[src/rtl/mem_access_unit_if.sv]
// ---------------------------------------------------------------------------
// mem_access_unit_if
// Request/acknowledge bus between the memory-access stage and data memory.
//
// Signals:
//   mem_req    request valid (unit -> memory)
//   mem_we     request is a write (unit -> memory)
//   mem_addr   32-bit word-aligned address (unit -> memory)
//   mem_wdata  32-bit write data (unit -> memory)
//   mem_rdata  32-bit read data, valid while mem_ack is high (memory -> unit)
//   mem_ack    request completed (memory -> unit)
//
// Modports:
//   master  memory-access unit side
//   slave   data memory side
// ---------------------------------------------------------------------------
interface mem_access_unit_if;
   logic        mem_req;
   logic        mem_we;
   logic [31:0] mem_addr;
   logic [31:0] mem_wdata;
   logic [31:0] mem_rdata;
   logic        mem_ack;

   modport master (
      output mem_req, mem_we, mem_addr, mem_wdata,
      input  mem_rdata, mem_ack
   );

   modport slave (
      input  mem_req, mem_we, mem_addr, mem_wdata,
      output mem_rdata, mem_ack
   );
endinterface

[src/rtl/mem_access_unit.sv]
// ---------------------------------------------------------------------------
// mem_access_unit
// Memory-access stage between execute and writeback. Accepts one load or
// store from the pipeline, runs a request/acknowledge transaction with data
// memory, and for loads captures the returned word as mem_read. The pipeline
// is stalled while the transaction is outstanding.
//
// Optional feature macro: MEM_TIMEOUT_EN
//   Defined   -> an ACCESS that sees no mem_ack for TIMEOUT_CYCLES cycles is
//                abandoned through ABORT (err and done pulse, mem_read = 0).
//   Undefined -> ACCESS waits indefinitely and err is tied to 0.
//
// Parameters:
//   TIMEOUT_CYCLES  ACCESS cycles without ack before abort (1..255)
//
// Ports:
//   clk         clock, rising edge
//   rstn        asynchronous active-low reset
//   start       pipeline presents a memory op
//   is_load     op is a load (priority over is_store)
//   is_store    op is a store
//   address     byte address from the ALU
//   store_data  register data for stores
//   mem         data-memory bus (mem_access_unit_if.master)
//   mem_read    captured load data for the writeback selector
//   stall       pipeline must hold (combinational)
//   done        one-cycle completion pulse
//   err         one-cycle timeout pulse
// ---------------------------------------------------------------------------
module mem_access_unit #(
   parameter int TIMEOUT_CYCLES = 16
) (
   input  logic                      clk,
   input  logic                      rstn,
   input  logic                      start,
   input  logic                      is_load,
   input  logic                      is_store,
   input  logic [31:0]               address,
   input  logic [31:0]               store_data,
   mem_access_unit_if.master         mem,
   output logic [31:0]               mem_read,
   output logic                      stall,
   output logic                      done,
   output logic                      err
);

`ifdef MEM_TIMEOUT_EN
   typedef enum logic [1:0] {
      ST_IDLE   = 2'd0,
      ST_ACCESS = 2'd1,
      ST_DONE   = 2'd2,
      ST_ABORT  = 2'd3
   } state_t;

   // Abort fires on the TIMEOUT_CYCLES-th ACCESS cycle without ack; cnt holds
   // the number of ack-less cycles already seen, so compare against limit-1.
   localparam logic [7:0] CNT_LAST = 8'(TIMEOUT_CYCLES - 1);

   logic [7:0] cnt;
   logic       err_r;
`else
   typedef enum logic [1:0] {
      ST_IDLE   = 2'd0,
      ST_ACCESS = 2'd1,
      ST_DONE   = 2'd2
   } state_t;
`endif

   state_t      state;
   logic        req_r;
   logic        we_r;
   logic [31:0] addr_r;
   logic [31:0] wdata_r;
   logic [31:0] read_r;
   logic        done_r;
   logic        op_valid;

   // The two low address bits are dropped (word access, no alignment trap);
   // TIMEOUT_CYCLES is only consumed when the timeout feature is built in.
   logic unused_ok;
   assign unused_ok = ^{1'b0, address[1:0], 8'(TIMEOUT_CYCLES)};

   assign op_valid = start & (is_load | is_store);

   // Combinational so the pipeline freezes in the same cycle as start.
   // Gated by rstn so stall reads 0 while reset is held.
   assign stall = rstn & (((state == ST_IDLE) & op_valid) | (state == ST_ACCESS));

   assign mem.mem_req   = req_r;
   assign mem.mem_we    = we_r;
   assign mem.mem_addr  = addr_r;
   assign mem.mem_wdata = wdata_r;
   assign mem_read      = read_r;
   assign done          = done_r;

`ifdef MEM_TIMEOUT_EN
   assign err = err_r;
`else
   assign err = 1'b0;
`endif

   always_ff @(posedge clk or negedge rstn) begin
      if (!rstn) begin
         state   <= ST_IDLE;
         req_r   <= 1'b0;
         we_r    <= 1'b0;
         addr_r  <= 32'h0;
         wdata_r <= 32'h0;
         read_r  <= 32'h0;
         done_r  <= 1'b0;
`ifdef MEM_TIMEOUT_EN
         cnt     <= 8'h0;
         err_r   <= 1'b0;
`endif
      end else begin
         done_r <= 1'b0;
`ifdef MEM_TIMEOUT_EN
         err_r  <= 1'b0;
`endif
         case (state)
            ST_IDLE: begin
               // Ack while idle is ignored; start without an op bit is ignored.
               if (op_valid) begin
                  addr_r  <= {address[31:2], 2'b00};
                  wdata_r <= store_data;
                  we_r    <= ~is_load;
                  req_r   <= 1'b1;
                  state   <= ST_ACCESS;
`ifdef MEM_TIMEOUT_EN
                  cnt     <= 8'h0;
`endif
               end
            end

            ST_ACCESS: begin
               // Ack has priority over a timeout reached in the same cycle.
               if (mem.mem_ack) begin
                  if (!we_r) begin
                     read_r <= mem.mem_rdata;
                  end
                  req_r  <= 1'b0;
                  done_r <= 1'b1;
                  state  <= ST_DONE;
               end
`ifdef MEM_TIMEOUT_EN
               else if (cnt == CNT_LAST) begin
                  req_r  <= 1'b0;
                  done_r <= 1'b1;
                  err_r  <= 1'b1;
                  read_r <= 32'h0;
                  state  <= ST_ABORT;
               end else begin
                  cnt <= cnt + 8'd1;
               end
`endif
            end

            // A start offered here is not taken; the pipeline re-presents it.
            ST_DONE: state <= ST_IDLE;

`ifdef MEM_TIMEOUT_EN
            ST_ABORT: state <= ST_IDLE;
`endif

            default: state <= ST_IDLE;
         endcase
      end
   end

endmodule

[src/flat_wrapper.sv]
// flat-port wrapper written by rule: the top's interface ports become plain ports
module mem_access_unit_flat 
#(
   parameter int TIMEOUT_CYCLES = 16
)
  (clk, rstn, start, is_load, is_store, address, store_data, mem_read, stall, done, err, mem_mem_req, mem_mem_we, mem_mem_addr, mem_mem_wdata, mem_mem_rdata, mem_mem_ack);
  mem_access_unit_if mem_i ();
  input  logic clk;
  input  logic rstn;
  input  logic start;
  input  logic is_load;
  input  logic is_store;
  input  logic [31:0] address;
  input  logic [31:0] store_data;
  output logic [31:0] mem_read;
  output logic stall;
  output logic done;
  output logic err;
  output wire logic [$bits(mem_i.mem_req)-1:0] mem_mem_req;
  output wire logic [$bits(mem_i.mem_we)-1:0] mem_mem_we;
  output wire logic [$bits(mem_i.mem_addr)-1:0] mem_mem_addr;
  output wire logic [$bits(mem_i.mem_wdata)-1:0] mem_mem_wdata;
  input wire logic [$bits(mem_i.mem_rdata)-1:0] mem_mem_rdata;
  input wire logic [$bits(mem_i.mem_ack)-1:0] mem_mem_ack;
  assign mem_mem_req = mem_i.mem_req;
  assign mem_mem_we = mem_i.mem_we;
  assign mem_mem_addr = mem_i.mem_addr;
  assign mem_mem_wdata = mem_i.mem_wdata;
  assign mem_i.mem_rdata = mem_mem_rdata;
  assign mem_i.mem_ack = mem_mem_ack;
  mem_access_unit #(.TIMEOUT_CYCLES(TIMEOUT_CYCLES)) u_core (.clk(clk), .rstn(rstn), .start(start), .is_load(is_load), .is_store(is_store), .address(address), .store_data(store_data), .mem(mem_i), .mem_read(mem_read), .stall(stall), .done(done), .err(err));
endmodule
[config.mk]
export PLATFORM = ihp-sg13g2
export DESIGN_NAME = mem_access_unit_flat
export DESIGN_NICKNAME = d
export VERILOG_FILES = /design/src/rtl/mem_access_unit_if.sv /design/src/rtl/mem_access_unit.sv /design/src/flat_wrapper.sv
export SDC_FILE = /design/constraint.sdc
export NUM_CORES = 1
export LEC_CHECK = 0
export BUFFER_PORTS_ARGS = -buffer_cell sg13g2_buf_4
export CORE_AREA = 20 20 113 185
export CTS_CLUSTER_SIZE = 5
export DETAILED_ROUTE_END_ITERATION = 16
export DIE_AREA = 0 0 133 205
export PLACE_DENSITY_LB_ADDON = 0.25
export SETUP_SLACK_MARGIN = 0.1
export SLEW_MARGIN = 20
export SYNTH_ARGS = -nofsm -noshare
export SYNTH_HDL_FRONTEND = slang
export SYNTH_SLANG_ARGS = --single-unit
[constraint.sdc]
create_clock -name clk -period 1.3 [get_ports clk]
set_input_delay 0.13 -clock clk [delete_from_list [all_inputs] [get_ports clk]]
set_output_delay 0.13 -clock clk [all_outputs]
set_load 0.01 [all_outputs]
[ihp-sg13g2_excerpts/config.mk]
# Some lines of ihp-sg13g2/config.mk
# The design's config.mk overrides what is set with ?=.
export DONT_USE_CELLS += \
sg13g2_lgcp_1 \
sg13g2_sighold \
sg13g2_slgcp_1 \
sg13g2_dfrbp_2
export IO_PLACER_V ?= Metal2
export IO_PLACER_H ?= Metal3
export MIN_ROUTING_LAYER    ?= Metal2
export MAX_ROUTING_LAYER    ?= Metal5
[ihp-sg13g2_excerpts/tech.lef]
# Some lines of ihp-sg13g2/lef/sg13g2_tech.lef
LAYER Metal1
  TYPE ROUTING ;
  DIRECTION HORIZONTAL ;
  PITCH 0.42 ;
  WIDTH 0.16 ;
END Metal1
LAYER Metal2
  TYPE ROUTING ;
  DIRECTION VERTICAL ;
  PITCH 0.48 ;
  WIDTH 0.20 ;
END Metal2
LAYER Metal3
  TYPE ROUTING ;
  DIRECTION HORIZONTAL ;
  PITCH 0.42 ;
  WIDTH 0.20 ;
END Metal3
LAYER Metal4
  TYPE ROUTING ;
  DIRECTION VERTICAL ;
  PITCH 0.48 ;
  WIDTH 0.20 ;
END Metal4
LAYER Metal5
  TYPE ROUTING ;
  DIRECTION HORIZONTAL ;
  PITCH 0.42 ;
  WIDTH 0.20 ;
END Metal5
# Some lines of ihp-sg13g2/lef/sg13g2_stdcell.lef
SITE CoreSite
  CLASS CORE ;
  SIZE 0.48 BY 3.78 ;
END CoreSite
[ihp-sg13g2_excerpts/setRC.tcl]
# Some lines of ihp-sg13g2/setRC.tcl
# Resistance in kohm and capacitance in pF, per um of wire. Final timing uses extracted values instead.
set_layer_rc -layer Metal2 -resistance 2.53519E-03 -capacitance 1.69121E-04
set_layer_rc -layer Metal3 -resistance 1.54329E-03 -capacitance 1.82832E-04
set_layer_rc -layer Metal4 -resistance 6.31424E-04 -capacitance 1.66454E-04
set_layer_rc -layer Metal5 -resistance 6.84051E-04 -capacitance 8.57431E-05
set_wire_rc -signal -resistance 2.07259E-03 -capacitance 1.73072E-04
set_wire_rc -clock -resistance 2.48603E-03 -capacitance 1.44812E-04
[ihp-sg13g2_excerpts/cells.lib]
/* An excerpt, not the whole library; the values are those that the flow read. Cells: for some kinds
   of gate, the type with the most total area after synthesis (run 1). It also covers part of the
   worst setup path after synthesis (run 1). Delay tables are given for some arcs of that path, cut
   to the rows and columns near its slews and loads. Where several tables fit an arc's edges, the
   slowest sets its delay; tables that set no delay on this path are left out. Everything else is
   left out. */
/* ihp-sg13g2/lib/sg13g2_stdcell_typ_1p20V_25C.lib */
library (sg13g2_stdcell_typ_1p20V_25C) {
  delay_model : table_lookup;
  capacitive_load_unit (1,pf);
  leakage_power_unit : "1pW";
  time_unit : "1ns";
  voltage_unit : "1V";
  nom_temperature : 25;
  nom_voltage : 1.2;
  operating_conditions (sg13g2_stdcell_typ_1p20V_25C) {
    process : 1;
    temperature : 25;
    voltage : 1.2;
  }
  lu_table_template (TIMING_DELAY_7x7ds1) {
    variable_1 : input_net_transition;
    variable_2 : total_output_net_capacitance;
  }
  cell (sg13g2_buf_8) {
    area : 23.5872;
    cell_leakage_power : 692.69;
    pin (X) {
      direction : "output";
      function : "A";
      max_capacitance : 2.4;
      timing () {
        related_pin : "A";
        timing_sense : positive_unate;
        timing_type : combinational;
        cell_rise (TIMING_DELAY_7x7ds1) {
          index_1 ("0.0966, 0.174, 0.3294");
          index_2 ("0.001, 0.1872");
          values ( \
            "0.0936785, 0.167695", \
            "0.118276, 0.194256", \
            "0.153844, 0.234287" \
          );
        }
      }
    }
    pin (A) {
      direction : "input";
      capacitance : 0.00856578;
    }
  }
  cell (sg13g2_dfrbpq_1) {
    area : 48.9888;
    cell_leakage_power : 510.516;
    pin (Q) {
      direction : "output";
      function : "IQ";
      max_capacitance : 0.3;
    }
    pin (CLK) {
      direction : "input";
      capacitance : 0.00276968;
    }
    pin (D) {
      direction : "input";
      capacitance : 0.00141962;
    }
    pin (RESET_B) {
      direction : "input";
      capacitance : 0.00508666;
    }
    ff (IQ,IQN) {
      clear : "RESET_B'";
      clocked_on : "CLK";
      next_state : "D";
    }
  }
  cell (sg13g2_inv_1) {
    area : 5.4432;
    cell_leakage_power : 63.0032;
    pin (Y) {
      direction : "output";
      function : "!(A)";
      max_capacitance : 0.3;
    }
    pin (A) {
      direction : "input";
      capacitance : 0.00286745;
    }
  }
  cell (sg13g2_mux2_1) {
    area : 18.144;
    cell_leakage_power : 246.339;
    pin (X) {
      direction : "output";
      function : "(!S*A0)+(S*A1)";
      max_capacitance : 0.3;
      timing () {
        related_pin : "S";
        timing_sense : negative_unate;
        timing_type : combinational;
        when : "(A0 * !A1)";
        cell_fall (TIMING_DELAY_7x7ds1) {
          index_1 ("0.0186, 0.0966");
          index_2 ("0.001, 0.0234, 0.039");
          values ( \
            "0.138607, 0.204684, 0.240811", \
            "0.171992, 0.237997, 0.274246" \
          );
        }
      }
    }
    pin (A0) {
      direction : "input";
      capacitance : 0.00278055;
    }
    pin (A1) {
      direction : "input";
      capacitance : 0.00288461;
    }
    pin (S) {
      direction : "input";
      capacitance : 0.00505031;
    }
  }
  cell (sg13g2_nand3b_1) {
    area : 12.7008;
    pin (Y) {
      direction : "output";
      function : "!(!A_N*B*C)";
      max_capacitance : 0.3;
      timing () {
        related_pin : "A_N";
        timing_sense : positive_unate;
        timing_type : combinational;
        cell_fall (TIMING_DELAY_7x7ds1) {
          index_1 ("0.0186, 0.0966");
          index_2 ("0.001, 0.0234");
          values ( \
            "0.0761481, 0.214057", \
            "0.107709, 0.245637" \
          );
        }
      }
    }
    pin (A_N) {
      direction : "input";
      capacitance : 0.00222256;
    }
    pin (B) {
      direction : "input";
      capacitance : 0.00297309;
    }
    pin (C) {
      direction : "input";
      capacitance : 0.00298984;
    }
  }
  cell (sg13g2_nor2_2) {
    area : 10.8864;
    pin (Y) {
      direction : "output";
      function : "!(A+B)";
      max_capacitance : 0.3;
      timing () {
        related_pin : "B";
        timing_sense : negative_unate;
        timing_type : combinational;
        cell_rise (TIMING_DELAY_7x7ds1) {
          index_1 ("0.0966, 0.174");
          index_2 ("0.0234, 0.039");
          values ( \
            "0.133242, 0.179925", \
            "0.161613, 0.212425" \
          );
        }
      }
    }
    pin (A) {
      direction : "input";
      capacitance : 0.00580332;
    }
    pin (B) {
      direction : "input";
      capacitance : 0.00560432;
    }
  }
}
# Use of the excerpt's cells after synthesis (run 1)
[synth_cells_by_type]
columns = ["cell_type", "count", "total_area_um2"]
rows = [
  ["dfrbpq_1", 99, 4849.9],
  ["mux2_1", 93, 1687.4],
  ["buf_8", 4, 94.3],
  ["inv_1", 5, 27.2],
  ["nand3b_1", 1, 12.7],
  ["nor2_2", 1, 10.9],
  ["types not in the excerpt (11)", 19, 221.4],
  ["all cells", 222, 6903.8],
]

# Worst setup path after synthesis (run 1), arc by arc
# OpenSTA, ideal clock, no wires.
[synth_launch]
kind = "register to register"
launch_clk_at_ns = 0.0000
[synth_arcs]
columns = ["cell_type", "arc", "edges", "input_slew_ns", "fanout", "output_load_pF", "arc_delay_ns"]
rows = [
  ["dfrbpq_1", "CLK to Q", "rise to fall", 0.0000, 4, 0.0130, 0.1747],
  ["nand3b_1", "A_N to Y", "fall to fall", 0.0489, 4, 0.0138, 0.1675],
  ["nor2_2", "B to Y", "fall to rise", 0.1401, 5, 0.0363, 0.1897],
  ["buf_8", "A to X", "rise to rise", 0.1768, 10, 0.0510, 0.1393],
  ["mux2_1", "S to X", "rise to fall", 0.0450, 1, 0.0014, 0.1512],
]
[synth_capture]
arrival_ns = 0.8225
t_required_ns = 1.1782
slack_ns = 0.3557

==> metrics.cfg, run 1 <==
[outcome]
status=complete, but fails checks
violations=fanout limit

[global_route]
grt_pass1_wl_mm=24.0
grt_overflow=0
track_usage=0.0855
grt_max_degree=17
grt_pass1_vias=2889
antenna_found_initial=0

[cells_and_area]
area_delta_synth_final_pct=57.6
design_area_mm2=0.0109
mostFrequentLayoutCells=buf_4, dfrbpq_1, mux2_1
num_antenna_cells=0
final_common_cell=buf_4
nFillCells=539
final_layout_size_suffix_gt1_frac=0.479
fin_nets=573

[sta]
worstMarginPinSlew_ns=0.236
layout_min_cycle_time_ns=1.11
hold_violations=0
min_period_over_period=0.853
skew_ns=0.00664
holdWs_ns=0.0240
finalSetupViolCount=0
drv_slew=0
rsz0062_at_grt=false
setup_tns_ns=0
fmax_ghz=0.901
drv_fanout=1
slew_headroom=0.906

[power_and_ir_drop]
internal-power_mw=9.51
netSwitchingPower_mw=2.33
leakagePower_nw=368
comb_power_share=0.248
swShare=0.197
ir_drop_mv=14.6
seq_power_share=0.519
powerDensity_mw_per_mm2=1090
clkPwrFrac=0.234

[synthesis]
syn-instance-count=222
synth_top_area_cell=dfrbpq_1
syn_area_mm2=0.00690
synthTopCellsByArea=dfrbpq_1, mux2_1, buf_8
synth_seq_cells=99
avgSynthCellArea_um2=31.1
ys_warn_count=1
yosysTopAreaCellShare=0.702
ys_seq_area_frac=0.702
yosys.cell_types.count=17

[floorplan]
die_w_um=133
rows=42
coreArea_mm2=0.0147
dieArea_mm2=0.0273
ios=203
initial_utilization=0.469
taps=0
die_y_um=205

[worst_setup_path]
worstPathArrival_ns=1.29
cp.required_ns=1.48
crit_fanout=8
start_kind=flip-flop
path_class=reg -> reg
r2r_cells=5
setup.worst_path.start=u_core.state[1]$_DFFE_PN0P_
endpoint_kind=flip-flop
timing.rr.start=u_core.state[1]$_DFFE_PN0P_

[route]
viasPerCell=5.22
wl_per_cell_um=34.6
vias=2518
drt_iter0_markers=111
drtPass1Iterations=4
drcViolationCount=0
routed_wl_mm=16.7
ant_nets=0

[placement]
portBuffers=197
placed_area_mm2=0.00996
hpwl_mm=13.5
routabilityCongestion=0.586

[worst_hold_path]
hold_class=in -> reg
min_path_cells=2
hp-start=address[12]

[clock_network]
clk_latency_ns=0.30
cts_buffer_depth=2
htreeDepth=4
path_clk_slew_ns=0.03
cts_num_sinks=99
cts_tree=done
tritoncts.num_buffers=17
root_buffer=buf_8

[flow_run]
maxCapViolCount=0

## stage by stage
stage / utilization / std cells / total power, mW / setup WS [ns]
2_1_floorplan: - / 224 / 7.15 / 0.356
3_3_place_gp: 0.678 / 445 / 9.04 / 0.129
3_5_place_dp: 0.678 / 445 / 9.11 / 0.109
4_1_cts: 0.738 / 479 / 11.9 / 0.143
5_1_grt: 0.740 / 482 / 12.3 / 0.107
6_report: 0.740 / 482 / 11.8 / 0.191
## critical path, stage by stage (launching register included)
cell and delay (ns):
dfrbpq_1 0.20, nand3b_1 0.20, nor2_2 0.17, buf_8 0.13
buf_1 0.11, mux2_1 0.18
## synthesized netlist by cell type
master	count
mux2_1	93
buf_8	4
nor3_2	1
inv_1	5
mux2_2	2
a21oi_1	1
nand2b_1	1
dfrbpq_1	99
buf_4	4
buf_1	3
tielo	1
nor2_2	1
nand3b_1	1
nor2_1	1
buf_2	2
a21o_1	2
o21ai_1	1
## layer usage
layer	part of all wire	track usage	wire length, um
Metal2	0.60	0.239	9980
Metal3	0.40	0.118	6640
Metal4	0.0028	0	46
Metal5	0	0	0
## layout make-up
class	instances	area (um^2)	share of cell area
multi-input cells	104	1830	0.168
tie cells	3	21.8	0.00200
clock buffers	17	749	0.0689
clock inverters	13	70.8	0.00650
flip-flops and latches	99	4850	0.446
inverters	5	27.2	0.00250
repair buffers	241	3340	0.307
## sequential cells by signal, summed over array words and instances, names as in the netlist
name,flops
u_core.mem.mem_wdata,32
u_core.mem_read,32
u_core.mem.mem_addr,30
u_core.state,2
u_core.done,1
u_core.mem.mem_req,1
u_core.mem.mem_we,1
## power by group through the flow
stage | logic (mW) | registers [mW] | clock network [mW]
after global routing | 3.12 | 6.23 | 2.92
after floorplan | 0.850 | 6.30 | 0
after detailed placement | 2.94 | 6.16 | 0
final | 2.93 | 6.14 | 2.76
after global placement | 2.90 | 6.14 | 0
after CTS | 2.97 | 6.15 | 2.82
## worst paths after layout
kind / slack (ns) / to
setup / recovery: 0.19 / u_core.mem_read[4]$_DFFE_PN0P_
hold / removal: 0.02 / u_core.mem.mem_addr[12]$_DFFE_PN0P_
setup reg to reg: 0.19 / u_core.mem_read[4]$_DFFE_PN0P_
hold reg to reg: 0.31 / u_core.mem.mem_req$_DFFE_PN0P_
max in group asynchronous: 0.76 / u_core.mem.mem_wdata[12]$_DFFE_PN0P_
min in group asynchronous: 0.15 / u_core.mem.mem_wdata[16]$_DFFE_PN0P_
## kinds of logic (layout without fill, tap and decap cells)
logic type,Yosys count,after routing,synth area share
buf+inv,18,276,0.0318
compound gates,4,4,0.00631
flops,99,99,0.702
simple gates,5,5,0.00815
other cells,1,3,0.00105
mux,95,95,0.250
## what timing repair did
| action | in CTS | in global routing |
|---|---|---|
| setup endpoints to repair | 2 | 11 |
| hold buffers | 4 | 1 |
| gates resized for setup | 1 | 0 |
| setup buffers | 0 | 2 |
| endpoints found under the hold margin | 4 | 1 |
| pin swaps | 0 | 1 |
Note: power is estimated with default switching activity, not from simulation.
==> inputs of run 2 (changes only) <==
Settings changed: CELL_PAD_IN_SITES_DETAIL_PLACEMENT set to 0, CELL_PAD_IN_SITES_GLOBAL_PLACEMENT set to 1, CORE_AREA 20 20 113 185 to 20 20 123 203, DIE_AREA 0 0 133 205 to 0 0 143 223, SKIP_LAST_GASP set to 1.
==> metrics.cfg, run 2 (same netlist as run 1, synthesis figures left out) <==
[sta]
min_period_over_period=0.822
slew_headroom=0.908
fmax_ghz=0.935
fin_ws_ns=0.231
hold_violations=0
skew_ns=0.00250
finalSetupViolCount=0
drv_fanout=1
rsz0062_at_grt=false
worstMarginPinSlew_ns=0.230
drv_slew=0
layout_min_cycle_time_ns=1.07
setup_tns_ns=0

[floorplan]
coreArea_mm2=0.0182
taps=0
initial_utilization=0.378
rows=47
die_w_um=143
ios=203
dieArea_mm2=0.0319
die_y_um=223

[placement]
routabilityCongestion=0.575
pre_cts_ws_ns=0.117
hpwl_mm=13.6
portBuffers=197

[cells_and_area]
utilization=0.588
mostFrequentLayoutCells=buf_4, dfrbpq_1, mux2_1
area_delta_synth_final_pct=55.5
fin_nets=565
num_antenna_cells=0
final_common_cell=buf_4
final_layout_size_suffix_gt1_frac=0.492
nFillCells=928

[worst_setup_path]
r2r_cells=4
endpoint_kind=flip-flop
crit_fanout=8
cp.buffers_inverters=2
worstPathArrival_ns=1.24
crit_chain=nor3_2, buf_2, buf_1, mux2_1
crit_path_top_delay_cell=buf_1
r2r-end=u_core.mem.mem_wdata[14]$_DFFE_PN0P_
ff2ff_setup_slack_ns=0.23
timing.rr.start=u_core.state[0]$_DFFE_PN0P_
critPathTopFamily=buffers and inverters
cp.required_ns=1.47
path_class=reg -> reg
start_kind=flip-flop
cpPeakStageDelay_ns=0.24

[clock_network]
tritoncts.num_buffers=17
htreeDepth=4
clk_latency_ns=0.29
cts_tree=done
cts_resized=0
cts_num_sinks=99
path_clk_slew_ns=0.03
cts_buffer_depth=2
root_buffer=buf_8

[global_route]
grt_overflow=0
grt_max_degree=17
antenna_found_initial=0
grt_pass1_vias=2851
grt_pass1_wl_mm=23.0
track_usage=0.0702

[power_and_ir_drop]
powerDensity_mw_per_mm2=1100
power_mw=11.8
ir_drop_mv=6.22
leakagePower_nw=574

[route]
vias=2424
wl_per_cell_um=33.9
drt_iter0_markers=67
viasPerCell=5.11
drcViolationCount=0
drtPass1Iterations=4
routed_wl_mm=16.1
ant_nets=0

[worst_hold_path]
hp-start=address[17]
min_path_cells=2
holdPathEnd=u_core.mem.mem_addr[17]$_DFFE_PN0P_
hold_class=in -> reg

[outcome]
status=complete, but fails checks
violations=fanout limit

[flow_run]
maxCapViolCount=0

-- run 2: report_power, final --
group | switching (mW) | internal (mW) | total, mW
logic | 0.970 | 1.91 | 2.88
registers | 0.414 | 5.70 | 6.12
clock network | 0.905 | 1.87 | 2.78
-- run 2: stage by stage --
| step | hold slack, ns | instances | area, um^2 |
|---|---|---|---|
| 3_5_place_dp | 0.310 | 442 | 9890 |
| 6_report | 0.0277 | 474 | 10700 |
| 2_1_floorplan | 0.227 | 224 | 6920 |
| 4_1_cts | 0.00418 | 472 | 10700 |
| 3_3_place_gp | 0.302 | 442 | 9890 |
| 5_1_grt | 0.000779 | 474 | 10700 |
-- run 2: area by class of cell --
cell class              instances  area [um^2]  area share
flip-flops and latches         99         4850       0.452
inverters                       5         27.2     0.00253
clock buffers                  17          749      0.0698
tie cells                       3         21.8     0.00203
clock inverters                13         70.8     0.00659
repair buffers                233         3190       0.297
multi-input cells             104         1830       0.170
-- run 2: worst max-delay path by stage --
stage,start,endpoint,cells after the start
floorplan,u_core.state[1]$_DFFE_PN0P_,u_core.mem_read[0]$_DFFE_PN0P_,4
global placement,is_load,u_core.mem.mem_wdata[7]$_DFFE_PN0P_,6
detailed placement,is_load,u_core.mem.mem_wdata[20]$_DFFE_PN0P_,6
CTS,u_core.state[1]$_DFFE_PN0P_,u_core.mem_read[13]$_DFFE_PN0P_,5
global route,u_core.state[0]$_DFFE_PN0P_,u_core.mem.mem_wdata[14]$_DFFE_PN0P_,4
finish,u_core.state[0]$_DFFE_PN0P_,u_core.mem.mem_wdata[14]$_DFFE_PN0P_,4
-- run 2: worst register-to-register path, stage by stage (launching register included) --
cell and delay [ns]:
dfrbpq_1 0.19, nor3_2 0.13, buf_2 0.18, buf_1 0.24
mux2_1 0.21
-- run 2: per-layer routing --
layer / track usage / vias up / routed length, um
Metal5: 0 / - / 0
Metal4: 0 / 0 / 42
Metal3: 0.108 / 8 / 7030
Metal2: 0.181 / 1071 / 8990
Metal1: - / 1345 / -
-- run 2: what timing repair did --
item                                    in CTS  in global routing
endpoints found under the setup margin       0                  4
hold buffers                                 0                  1
setup buffers                                0                  1
hold endpoints to repair                     0                  1
